--- src/rtl/seq_slice_adder.sv ---
// Multi-cycle ripple-carry adder: WIDTH-bit operands summed SLICE bits per clock.
// Optional feature macro SEQ_SLICE_ADDER_SUB_EN adds a `sub` port computing a - b - borrow.
module seq_slice_adder #(
    parameter int unsigned WIDTH = 16,
    parameter int unsigned SLICE = 4
) (
    input  logic             clk,
    input  logic             rst_n,
    input  logic             start,
`ifdef SEQ_SLICE_ADDER_SUB_EN
    input  logic             sub,
`endif
    input  logic [WIDTH-1:0] a,
    input  logic [WIDTH-1:0] b,
    input  logic             cin,
    output logic             busy,
    output logic             done,
    output logic [WIDTH-1:0] sum,
    output logic             cout
);

    localparam int unsigned NSL      = WIDTH / SLICE;
    localparam int unsigned CW       = (NSL > 1) ? $clog2(NSL) : 1;
    localparam logic [CW-1:0] LAST_IDX = CW'(NSL - 1);

    // Reject geometries that do not split into whole slices.
    if (WIDTH < 1 || SLICE < 1 || SLICE > WIDTH || (WIDTH % SLICE) != 0) begin : g_cfg_check
        $error("seq_slice_adder: WIDTH must be a non-zero multiple of SLICE");
    end

    typedef enum logic [1:0] {
        S_IDLE = 2'd0,
        S_RUN  = 2'd1,
        S_DONE = 2'd2
    } state_t;

    state_t           state_q;
    state_t           next_state;

    logic [WIDTH-1:0] a_q;
    logic [WIDTH-1:0] b_q;
    logic [WIDTH-1:0] psum_q;
    logic [WIDTH-1:0] psum_d;
    logic             carry_q;
    logic [CW-1:0]    idx_q;

    logic             accept;
    logic             step;
    logic             last_step;
    logic             busy_d;
    logic             done_d;

    logic [WIDTH-1:0] b_in;
    logic             cin_in;

    logic [SLICE-1:0] a_sl;
    logic [SLICE-1:0] b_sl;
    logic [SLICE-1:0] s_sl;
    logic             c_sl;

    // Subtraction reuses the adder: a + ~b + ~borrow.
`ifdef SEQ_SLICE_ADDER_SUB_EN
    assign b_in   = sub ? ~b : b;
    assign cin_in = sub ? ~cin : cin;
`else
    assign b_in   = b;
    assign cin_in = cin;
`endif

    // Select the active slice and merge its result into the partial sum.
    always_comb begin
        a_sl   = '0;
        b_sl   = '0;
        psum_d = psum_q;
        for (int k = 0; k < int'(NSL); k++) begin
            if (idx_q == CW'(k)) begin
                a_sl                      = a_q[k*SLICE +: SLICE];
                b_sl                      = b_q[k*SLICE +: SLICE];
                psum_d[k*SLICE +: SLICE]  = s_sl;
            end
        end
    end

    // SLICE-bit ripple chain seeded by the inter-slice carry register.
    always_comb begin
        s_sl = '0;
        c_sl = carry_q;
        for (int i = 0; i < int'(SLICE); i++) begin
            s_sl[i] = a_sl[i] ^ b_sl[i] ^ c_sl;
            c_sl    = (a_sl[i] & b_sl[i]) | (c_sl & (a_sl[i] ^ b_sl[i]));
        end
    end

    always_ff @(posedge clk or negedge rst_n) begin
        if (!rst_n) begin
            state_q <= S_IDLE;
        end else begin
            state_q <= next_state;
        end
    end

    always_comb begin
        next_state = state_q;
        case (state_q)
            S_IDLE:  if (start) next_state = S_RUN;
            S_RUN:   if (idx_q == LAST_IDX) next_state = S_DONE;
            S_DONE:  next_state = S_IDLE;
            default: next_state = S_IDLE;
        endcase
    end

    always_comb begin
        accept    = 1'b0;
        step      = 1'b0;
        last_step = 1'b0;
        case (state_q)
            S_IDLE: accept = start;
            S_RUN: begin
                step      = 1'b1;
                last_step = (idx_q == LAST_IDX);
            end
            default: ;
        endcase
        busy_d = (next_state != S_IDLE);
        done_d = (next_state == S_DONE);
    end

    always_ff @(posedge clk or negedge rst_n) begin
        if (!rst_n) begin
            busy <= 1'b0;
            done <= 1'b0;
        end else begin
            busy <= busy_d;
            done <= done_d;
        end
    end

    // Operand capture, per-slice accumulation, and result load on the final slice.
    always_ff @(posedge clk or negedge rst_n) begin
        if (!rst_n) begin
            a_q     <= '0;
            b_q     <= '0;
            psum_q  <= '0;
            carry_q <= 1'b0;
            idx_q   <= '0;
            sum     <= '0;
            cout    <= 1'b0;
        end else begin
            if (accept) begin
                a_q     <= a;
                b_q     <= b_in;
                carry_q <= cin_in;
                psum_q  <= '0;
                idx_q   <= '0;
            end else if (step) begin
                psum_q  <= psum_d;
                carry_q <= c_sl;
                idx_q   <= last_step ? '0 : idx_q + CW'(1);
            end
            if (last_step) begin
                sum  <= psum_d;
                cout <= c_sl;
            end
        end
    end

endmodule

--- config.mk ---
export PLATFORM = asap7
export DESIGN_NAME = seq_slice_adder
export DESIGN_NICKNAME = d
export VERILOG_FILES = /design/src/rtl/seq_slice_adder.sv
export SDC_FILE = /design/constraint.sdc
export NUM_CORES = 1
export LEC_CHECK = 0
export ABC_AREA = 1
export BUFFER_PORTS_ARGS = -buffer_cell BUFx3_ASAP7_75t_R
export CORE_MARGIN = 1.2
export CORE_UTILIZATION = 25
export CORNER = TC
export CTS_CLUSTER_DIAMETER = 10
export DETAILED_ROUTE_END_ITERATION = 8
export PLACE_DENSITY_LB_ADDON = 0.08
export SYNTH_ARGS = -nofsm -noshare
export SYNTH_HDL_FRONTEND = slang
export SYNTH_SLANG_ARGS = --single-unit
--- constraint.sdc ---
# times in ps, capacitances in fF
create_clock -name clk -period 524 [get_ports clk]
set_clock_uncertainty 20 [all_clocks]
set_input_delay 78.6 -clock clk [delete_from_list [all_inputs] [get_ports clk]]
set_output_delay 78.6 -clock clk [all_outputs]
set_load 3 [all_outputs]
==> out/metrics.csv, run 1 <==
stage;metric;value;unit
placed_design;dp_hpwl;828.4;um
floorplan;dieWidth;17.01;um
worst_setup_path;crit_path_start_kind;flip-flop;
pwr;power_density;16090;nW/um^2
pwr;leakage;40.03;nW
floorplan;core;207.9;sq um
finish;fin_util;31.35;%
synth;synth_cell_types;25;
cts;numClockSinks;67;
route;wl_m2;469;um
timing;max_freq;2057;MHz
finish;num_antenna_cells;0;
worst_setup_path;crit_path_end_kind;flip-flop;
cts;cts_root_buffer;BUFx4;
grt;grt_first_pass_wirelength;1838;um
timing;setup_viol;0;
synth;synth.area.top_cells;DFFASRHQNx1 (48%), OAI21x1 (13%), NAND2x1 (11%);
route;drt-initial-drc-count;53;
route;vias;3363;
grt;grt_pass1_vias;3356;
timing;slew_violations;0;
pwr;clkPwrFrac;11.5;%
cts;htree_levels;3;
pwr;p_switching;512.2;uW
hold_path;hp-class;in2reg;
route;route.m4.wl;63;um
cts;clk-insertion-delay-late;63;ps
finish;multi_input_area;22.91;sq um
pwr;combinationalPowerShare;58.6;%
cts;cts.path.max_buffers;2;
pwr;ir_worst_vdd;3.156;mV
synth;syn-cell-area;53.38;sq um
synth;syn_inst;367;
floorplan;io_pins;55;
floorplan;dieArea;289.4;sq um
finish;seq_area;25.40;sq um
timing;layout_min_cycle_time;486.2;ps
finish;final_common_cell;NAND2x1;
synth;synth_area_per_cell;0.1454;sq um
floorplan;rows;53;
job;drv_cap;0;
pwr;power_frac_seq;29.9;%
worst_setup_path;required;548;ps
worst_setup_path;crit_arrival;510;ps
synth;synthFlopType;DFFASRHQNx1;
timing;tightest_slew;225.2;ps
synth;synth_top_area_share;47.58;%
route;first_pass_iters;2;
worst_setup_path;critical_path_class;reg2reg;
worst_setup_path;crit_fanout;6;
grt;grt_max_degree;68;
pwr;p_sw_share;48.84;%
route;ant_nets;0;
route;wl_per_cell;1.938;um
synth;ys_async_sr_fraction;100.0;%
finish;nNetsFinal;530;
pwr;internal_power;536.4;uW
finish;final_cell_mix;NAND2x1 (69), DFFASRHQNx1 (67), TIEHIx1 (67), BUFx3 (64), INVx1 (63);
run_status;status;finished clean;
synth;yosysTopAreaCell;DFFASRHQNx1;
route;post-route-drc-count;0;
cts;cts_hold_buf;0;
grt;grt_usage;5.233;%
finish;drive_gt1_share;19.03;%
grt;gr-total-overflow;0;
synth;ys_ff_latch;67;
timing;max_slew_margin;29.62;%
timing;finalHoldViolations;0;
synth;ys_seq_area_share;47.58;%
cts;cts_tree;built;
placed_design;io_buffers;54;
timing;hold_slack;12.09;ps
route;wl;1163;um
timing;finalCritPeriodShare;92.78;%
cts;clkSlewWorstSetupHoldPaths;23;ps
cts;cts_buffers;9;
finish;nFillCells;1044;
placed_design;gp_congestion;0.5342;
route;vias_per_cell;5.605;
timing;rsz0062_at_grt;false;
synth;ys_warn_count;1;
floorplan;die_h;17.01;um
finish;area_delta_synth_final;22.07;%
route;routed-wl-m3;590;um
floorplan;initial_utilization;25.68;%
-- state kept, by name, indices dropped and copies added (netlist names) --
name / count
b_q: 16
idx_q: 2
cout: 1
carry_q: 1
sum: 16
busy: 1
done: 1
state_q: 1
a_q: 16
psum_q: 12
-- final cells by class --
class,count,area share [%]
inverter,69,4.856
clock buffer,15,2.954
tap,106,4.744
timing repair buffer,65,8.816
tie,67,4.498
multi-input combinational,211,35.15
sequential,67,38.98
-- final timing paths --
path                                           start               endpoint  slack, ps  cells past startpoint
worst max-delay path            idx_q[1]$_DFFE_PN0P_  psum_q[7]$_DFFE_PN0P_         38                     15
worst min-delay path                           a[10]    a_q[10]$_DFFE_PN0P_         12                      3
worst max register to register  idx_q[1]$_DFFE_PN0P_  psum_q[7]$_DFFE_PN0P_         38                     15
worst min register to register    b_q[7]$_DFFE_PN0P_     b_q[7]$_DFFE_PN0P_         35                      1
max in group asynchronous                      rst_n     a_q[8]$_DFFE_PN0P_        400                      1
min in group asynchronous                      rst_n    sum[10]$_DFFE_PN0P_         29                      1
-- cells in the mapped netlist, types with 4 or more instances --
master and instances:
AO21x1 6, NOR2x1 10, AOI22x1 8, AND2x2 4, NAND2x1 69, AOI21x1 37
BUFx2 7, FAx1 4, NAND3x1 4, INVx1 64, BUFx3 8, DFFASRHQNx1 67
OAI21x1 61
-- worst max-delay path, cell delays in order (launching register included) --
cell and delay [ps]:
DFFASRHQNx1 82, NAND2x2 40, INVx2 27, AOI22x1 22
NAND2x1 17, FAx1 25, INVx1 17, FAx1 22
INVx1 17, FAx1 23, INVx1 19, FAx1 56
BUFx3 25, INVx1 20, OAI21x1 18, OAI21x1 15
-- power groups by stage --
stage / logic (mW) / clock network [mW] / registers, mW
4_1_cts: 0.614 / 0.123 / 0.315
3_5_place_dp: 0.607 / 0 / 0.323
6_report: 0.615 / 0.121 / 0.313
3_3_place_gp: 0.605 / 0 / 0.323
5_1_grt: 0.654 / 0.129 / 0.319
2_1_floorplan: 0.510 / 0 / 0.311
-- stage by stage --
step	power, mW	cells	setup WS [ps]	instance area, sq um	setup TNS (ps)
after global routing	1.102	600	11.73	65.16	0
after floorplan	0.8210	433	26.90	56.26	0
final	1.049	600	37.81	65.16	0
after global placement	0.9277	582	0.5902	62.96	0
after detailed placement	0.9296	582	-2.054	62.96	-6.208
after CTS	1.052	599	11.28	65.06	0
-- layer usage --
layer	up-vias	global-route usage [%]	part of all wire [%]
M7	-	0	0
M6	0	0	0
M5	0	1.920	3.4
M4	40	1.754	5.4
M3	121	10.67	51
M2	1888	11.19	40
M1	1314	-	-
-- what timing repair did --
item                                    in CTS  in global routing
endpoints found under the hold margin        0                  0
gates resized for setup                      0                  1
endpoints found under the setup margin       3                  7
pin swaps                                    0                  1
setup buffers                                2                  1
-- cell families (layout without fill, tap and decap cells) --
family	after synthesis	after routing	share of synthesized area, %
AOI/OAI and AO/OA	113	113	24.86
adders and majority gates	4	4	1.530
buffers and inverters	88	149	9.424
DFF	67	67	47.58
other	1	67	0.08194
and+or+nand+nor	94	94	16.53
Note: power is estimated with default switching activity, not from simulation.
==> run 2: changes to the inputs <==
--- a/config.mk
+++ b/config.mk
@@ -13,6 +13,7 @@
 export CTS_CLUSTER_DIAMETER = 10
 export DETAILED_ROUTE_END_ITERATION = 8
 export PLACE_DENSITY_LB_ADDON = 0.08
+export REMOVE_ABC_BUFFERS = 1
 export SYNTH_ARGS = -nofsm -noshare
 export SYNTH_HDL_FRONTEND = slang
 export SYNTH_SLANG_ARGS = --single-unit
==> out/metrics.csv, run 2 (synthesized netlist as in run 1, its figures left out) <==
stage;metric;value;unit;change
timing;layout_min_cycle_time;498.4;ps;+12.25 ps
cts;numClockSinks;67;;unchanged
worst_setup_path;max_stage_delay;80;ps;-2 ps
timing;slew_violations;0;;unchanged
route;vias_per_cell;5.656;;+0.91%
timing;finalCritPeriodShare;95.12;%;+2.3 points
cts;htree_levels;3;;unchanged
finish;top_regs;a_q (16), b_q (16), sum (16);;
route;routed-wl-m3;502;um;-15%
finish;final_common_cell;NAND2x1;;
timing;fin_tns_setup;0;ps;unchanged
worst_setup_path;crit_family;buffers and inverters;;
floorplan;dieWidth;17.01;um;unchanged
grt;grt_pass1_vias;3311;;-1.3%
route;topRoutingLayerUsed;M5;;
floorplan;dieArea;289.4;sq um;unchanged
cts;clk-insertion-delay-late;65;ps;+2 ps
job;drv_cap;0;;unchanged
route;wl;1088;um;-6.4%
route;route.m4.wl;68;um;+7.9%
timing;max_slew_margin;25.54;%;-4.1 points
placed_design;dp_hpwl;778.1;um;-6.1%
timing;setup_viol;0;;unchanged
grt;grt_max_degree;68;;unchanged
cts;clkSlewWorstSetupHoldPaths;25;ps;+2 ps
pwr;ir_worst_vdd;3.222;mV;+2.1%
placed_design;place_ws;3.122;ps;+5.176 ps
floorplan;initial_utilization;25.68;%;unchanged
worst_setup_path;crit_chain;BUFx4f -> NOR2x2 -> BUFx6f -> AND2x2 -> AOI21x1 -> FAx1 -> INVx1 -> FAx1 -> INVx1 -> FAx1 -> INVx1 -> OAI21x1 -> OAI21x1;;
worst_setup_path;crit_arrival;522;ps;+12 ps
timing;finalHoldViolations;0;;unchanged
grt;grt_usage;5.019;%;-0.21 points
worst_setup_path;crit_path_end_kind;flip-flop;;
floorplan;die_h;17.01;um;unchanged
floorplan;rows;53;;unchanged
finish;seq_area;25.40;sq um;unchanged
timing;max_freq;2006;MHz;-2.5%
route;ant_nets;0;;unchanged
route;drt-initial-drc-count;69;;+30%
worst_setup_path;required;548;ps;about the same
timing;rsz0062_at_grt;false;;
route;vias;3388;;+0.74%
timing;tightest_slew;238.3;ps;+13.07 ps
finish;num_antenna_cells;0;;unchanged
grt;gr-total-overflow;0;;unchanged
finish;fin_cells;599;;-0.17%
route;wl_m2;475;um;+1.3%
finish;area_delta_synth_final;21.99;%;about the same
route;post-route-drc-count;0;;unchanged
worst_setup_path;crit_slowest_cell;DFFASRHQNx1;;
cts;cts.path.max_buffers;2;;unchanged
timing;layout_setup_ws;25.56;ps;-12.25 ps
grt;grt_first_pass_wirelength;1783;um;-3.0%
finish;nNetsFinal;528;;-0.38%
placed_design;gp_congestion;0.5415;;+1.4%
finish;multi_input_area;22.96;sq um;+0.25%
cts;cts_root_buffer;BUFx4;;
placed_design;io_buffers;54;;unchanged
worst_setup_path;path_buf_inv;5;;-1
cts;cts_buffers;9;;unchanged
timing;hold_slack;9.471;ps;-2.623 ps
route;first_pass_iters;3;;+1
pwr;power;1.029;mW;-1.9%
floorplan;io_pins;55;;unchanged
run_status;status;finished clean;;
pwr;power_density;15800;nW/um^2;-1.8%
cts;cts_hold_buf;0;;unchanged
route;wl_per_cell;1.816;um;-6.3%
finish;nFillCells;1029;;-1.4%
finish;final_cell_mix;NAND2x1 (69), DFFASRHQNx1 (67), TIEHIx1 (67), INVx1 (64), OAI21x1 (61);;
hold_path;hp-class;in2reg;;
finish;drive_gt1_share;18.86;%;-0.16 points
floorplan;core;207.9;sq um;unchanged
placed_design;dp.cells;581;;-0.17%
worst_setup_path;crit_fanout;22;;+16
worst_setup_path;crit_path_start_kind;flip-flop;;
worst_setup_path;critical_path_class;reg2reg;;
pwr;leakage;40.02;nW;about the same
cts;cts_tree;built;;
## run 2: final timing paths
kind                                       from                     end  slack [ps]  depth (start not counted)
max reg2reg                idx_q[1]$_DFFE_PN0P_  psum_q[11]$_DFFE_PN0P_          26                         13
max                        idx_q[1]$_DFFE_PN0P_  psum_q[11]$_DFFE_PN0P_          26                         13
max in group asynchronous                 rst_n      b_q[7]$_DFFE_PN0P_         403                          1
min                                        b[1]      b_q[1]$_DFFE_PN0P_           9                          3
min reg2reg                 b_q[13]$_DFFE_PN0P_     b_q[13]$_DFFE_PN0P_          36                          1
min in group asynchronous                 rst_n      sum[4]$_DFFE_PN0P_          21                          1
## run 2: layout make-up
| class | count | area share (%) |
|---|---|---|
| clock inverter | 4 | 0.5598 |
| clock buffer | 12 | 2.306 |
| timing repair buffer | 63 | 8.777 |
| multi-input combinational | 211 | 35.27 |
| inverter | 69 | 4.837 |
| sequential | 67 | 39.01 |
| tap | 106 | 4.747 |
| tie | 67 | 4.501 |
## run 2: worst min-delay path: stages
cell and delay, ps:
BUFx3 14, NAND2x1 11, OAI21x1 8
## run 2: where the power goes
part | total, mW | switching [mW] | internal [mW] | leakage (nW)
Sequential | 0.313 | 0.0534 | 0.260 | 11.6
Combinational | 0.598 | 0.397 | 0.201 | 26.1
Clock | 0.117 | 0.0602 | 0.0569 | 2.36
Total | 1.03 | 0.511 | 0.518 | 40.0
## run 2: through the flow
step,util [%],cell area (sq um)
2_1_floorplan,-,54.38
3_5_place_dp,30.27,62.93
6_report,31.32,65.11
4_1_cts,31.28,65.03
3_3_place_gp,30.27,62.93
5_1_grt,31.32,65.11
## run 2: repair_timing
action                                 4_1_cts  5_1_grt
endpoints found under the hold margin        0        0
setup buffers                                2        0
setup endpoints to repair                    2        5
gates resized for setup                      0        2
pin swaps                                    0        1
## run 2: layer usage
metal  GRT usage [%]  vias to the layer above
M7                 0                        -
M6                 0                        0
M5             2.062                        0
M2             11.72                     1931
M4             1.891                       36
M1                 -                     1311
M3             9.072                      110
==> run 3: changes to the inputs <==
--- a/config.mk
+++ b/config.mk
@@ -11,8 +11,10 @@
 export CORE_UTILIZATION = 25
 export CORNER = TC
 export CTS_CLUSTER_DIAMETER = 10
+export CTS_CLUSTER_SIZE = 25
 export DETAILED_ROUTE_END_ITERATION = 8
 export PLACE_DENSITY_LB_ADDON = 0.08
+export RECOVER_POWER = 25
 export REMOVE_ABC_BUFFERS = 1
 export SYNTH_ARGS = -nofsm -noshare
 export SYNTH_HDL_FRONTEND = slang
==> out/metrics.csv, run 3 (synthesized netlist as in run 1, its figures left out) <==
stage;metric;value;unit;change
cts;clkSlewWorstSetupHoldPaths;25;ps;about the same
route;drt-initial-drc-count;69;;unchanged
pwr;p_switching;510.6;uW;about the same
placed_design;dpl_cell_area;62.93;sq um;unchanged
timing;setup_viol;0;;unchanged
grt;grt_max_degree;68;;unchanged
timing;layout_setup_ws;25.56;ps;unchanged
cts;numClockSinks;67;;unchanged
cts;cts_hold_buf;0;;unchanged
run_status;violations;slew limit;;
worst_setup_path;max_stage_delay;80;ps;about the same
grt;gr-total-overflow;0;;unchanged
grt;grt_first_pass_wirelength;1783;um;unchanged
worst_setup_path;crit_slowest_cell;DFFASRHQNx1;;
floorplan;dieWidth;17.01;um;unchanged
cts;cts_tree;built;;
finish;drive_gt1_share;18.86;%;unchanged
worst_setup_path;crit_arrival;522;ps;about the same
job;drv_cap;0;;unchanged
grt;grt_pass1_vias;3311;;unchanged
timing;rsz0062_at_grt;false;;
timing;max_slew_margin;-2.457;%;-28 points
floorplan;core;207.9;sq um;unchanged
pwr;leakage;39.99;nW;about the same
worst_setup_path;crit_path_end_kind;flip-flop;;
placed_design;dp.cells;581;;unchanged
pwr;combinationalPowerShare;58.2;%;about the same
pwr;power;1.029;mW;about the same
finish;num_antenna_cells;0;;unchanged
floorplan;die_h;17.01;um;unchanged
route;vias_per_cell;5.656;;unchanged
timing;fin_tns_setup;0;ps;unchanged
timing;layout_min_cycle_time;498.4;ps;unchanged
worst_setup_path;crit_path_start_kind;flip-flop;;
pwr;internal_power;518.1;uW;about the same
placed_design;place_ws;3.122;ps;unchanged
finish;nNetsFinal;528;;unchanged
route;wl_per_cell;1.816;um;unchanged
worst_setup_path;required;548;ps;about the same
route;first_pass_iters;3;;unchanged
route;route.m4.wl;68;um;unchanged
pwr;p_sw_share;49.63;%;about the same
grt;grt_usage;5.019;%;unchanged
timing;tightest_slew;327.9;ps;+89.58 ps
cts;cts.path.max_buffers;2;;unchanged
route;ant_nets;0;;unchanged
run_status;status;finished, violations left;;
finish;final_cell_mix;NAND2x1 (69), DFFASRHQNx1 (67), TIEHIx1 (67), INVx1 (64), OAI21x1 (61);;
pwr;power_density;15800;nW/um^2;about the same
placed_design;gp_congestion;0.5415;;unchanged
floorplan;rows;53;;unchanged
hold_path;hp-class;in2reg;;
finish;area_delta_synth_final;21.96;%;about the same
timing;slew_violations;26;;+26
route;wl;1088;um;unchanged
pwr;ir_worst_vdd;3.222;mV;about the same
route;post-route-drc-count;0;;unchanged
placed_design;dp_hpwl;778.1;um;unchanged
cts;htree_levels;3;;unchanged
timing;finalCritPeriodShare;95.12;%;unchanged
timing;finalHoldViolations;0;;unchanged
finish;design_area;65.10;sq um;about the same
worst_setup_path;crit_fanout;22;;unchanged
finish;fin_cells;599;;unchanged
timing;max_freq;2006;MHz;unchanged
cts;cts_buffers;9;;unchanged
finish;nFillCells;1029;;unchanged
route;routed-wl-m3;502;um;unchanged
worst_setup_path;critical_path_class;reg2reg;;
pwr;clkPwrFrac;11.4;%;about the same
placed_design;io_buffers;54;;unchanged
route;wl_m2;475;um;unchanged
pwr;power_frac_seq;30.5;%;about the same
floorplan;io_pins;55;;unchanged
finish;final_common_cell;NAND2x1;;
cts;clk-insertion-delay-late;65;ps;about the same
cts;cts_root_buffer;BUFx4;;
floorplan;initial_utilization;25.68;%;unchanged
finish;top_regs;a_q (16), b_q (16), sum (16);;
worst_setup_path;crit_chain;BUFx4f -> NOR2x2 -> BUFx6f -> AND2x2 -> AOI21x1 -> FAx1 -> INVx1 -> FAx1 -> INVx1 -> FAx1 -> INVx1 -> OAI21x1 -> OAI21x1;;
route;vias;3388;;unchanged
floorplan;dieArea;289.4;sq um;unchanged
## run 3: layout make-up
type / count / area [sq um] / share of cell area, %
timing repair buffer: 63 / 5.701 / 8.757
tap: 106 / 3.091 / 4.748
sequential: 67 / 25.40 / 39.01
inverter: 69 / 3.149 / 4.838
tie: 67 / 2.931 / 4.502
clock inverter: 4 / 0.3645 / 0.5599
multi-input combinational: 211 / 22.96 / 35.27
clock buffer: 12 / 1.502 / 2.307
## run 3: metal layers
layer	vias up	GRT usage [%]	part of all wire (%)
M1	1311	-	-
M2	1931	11.72	44
M3	110	9.072	46
M4	36	1.891	6.3
M5	0	2.062	3.9
M6	0	0	0
M7	-	0	0
## run 3: final timing paths
kind / startpoint / endpoint / slack [ps] / cells past startpoint
worst max-delay path: idx_q[1]$_DFFE_PN0P_ / psum_q[11]$_DFFE_PN0P_ / 26 / 13
worst min-delay path: b[1] / b_q[1]$_DFFE_PN0P_ / 9 / 3
worst max register to register: idx_q[1]$_DFFE_PN0P_ / psum_q[11]$_DFFE_PN0P_ / 26 / 13
worst min register to register: b_q[13]$_DFFE_PN0P_ / b_q[13]$_DFFE_PN0P_ / 36 / 1
max in group asynchronous: rst_n / b_q[7]$_DFFE_PN0P_ / 363 / 1
min in group asynchronous: rst_n / sum[4]$_DFFE_PN0P_ / 51 / 1
## run 3: timing repair
item                       CTS  global route
resized for setup            0             2
pin swaps                    0             1
setup buffers                2             0
setup endpoints to repair    2             5
## run 3: metrics by stage
stage                     util, %  hold WS [ps]
after detailed placement    30.27         36.85
after global placement      30.27         36.82
after global routing        31.32         3.132
after CTS                   31.28         6.463
final                       31.32         9.471
after floorplan                 -         34.19
## run 3: power by group through the flow
stage	clock network, mW	logic [mW]	registers [mW]
after floorplan	0	0.475	0.329
after global placement	0	0.597	0.322
after detailed placement	0	0.599	0.322
after CTS	0.120	0.607	0.314
after global routing	0.126	0.641	0.319
final	0.117	0.598	0.313
## run 3: worst max-delay path, delay by kind of cell, from the launching register on
| kind | cells | cell delay (ps) |
|---|---|---|
| AO/OA/AOI/OAI | 3 | 48 |
| AND/OR/NAND/NOR | 2 | 56 |
| buffers and inverters | 5 | 154 |
| flip-flops | 1 | 80 |
| adder cells (fa/ha/maj) | 3 | 115 |
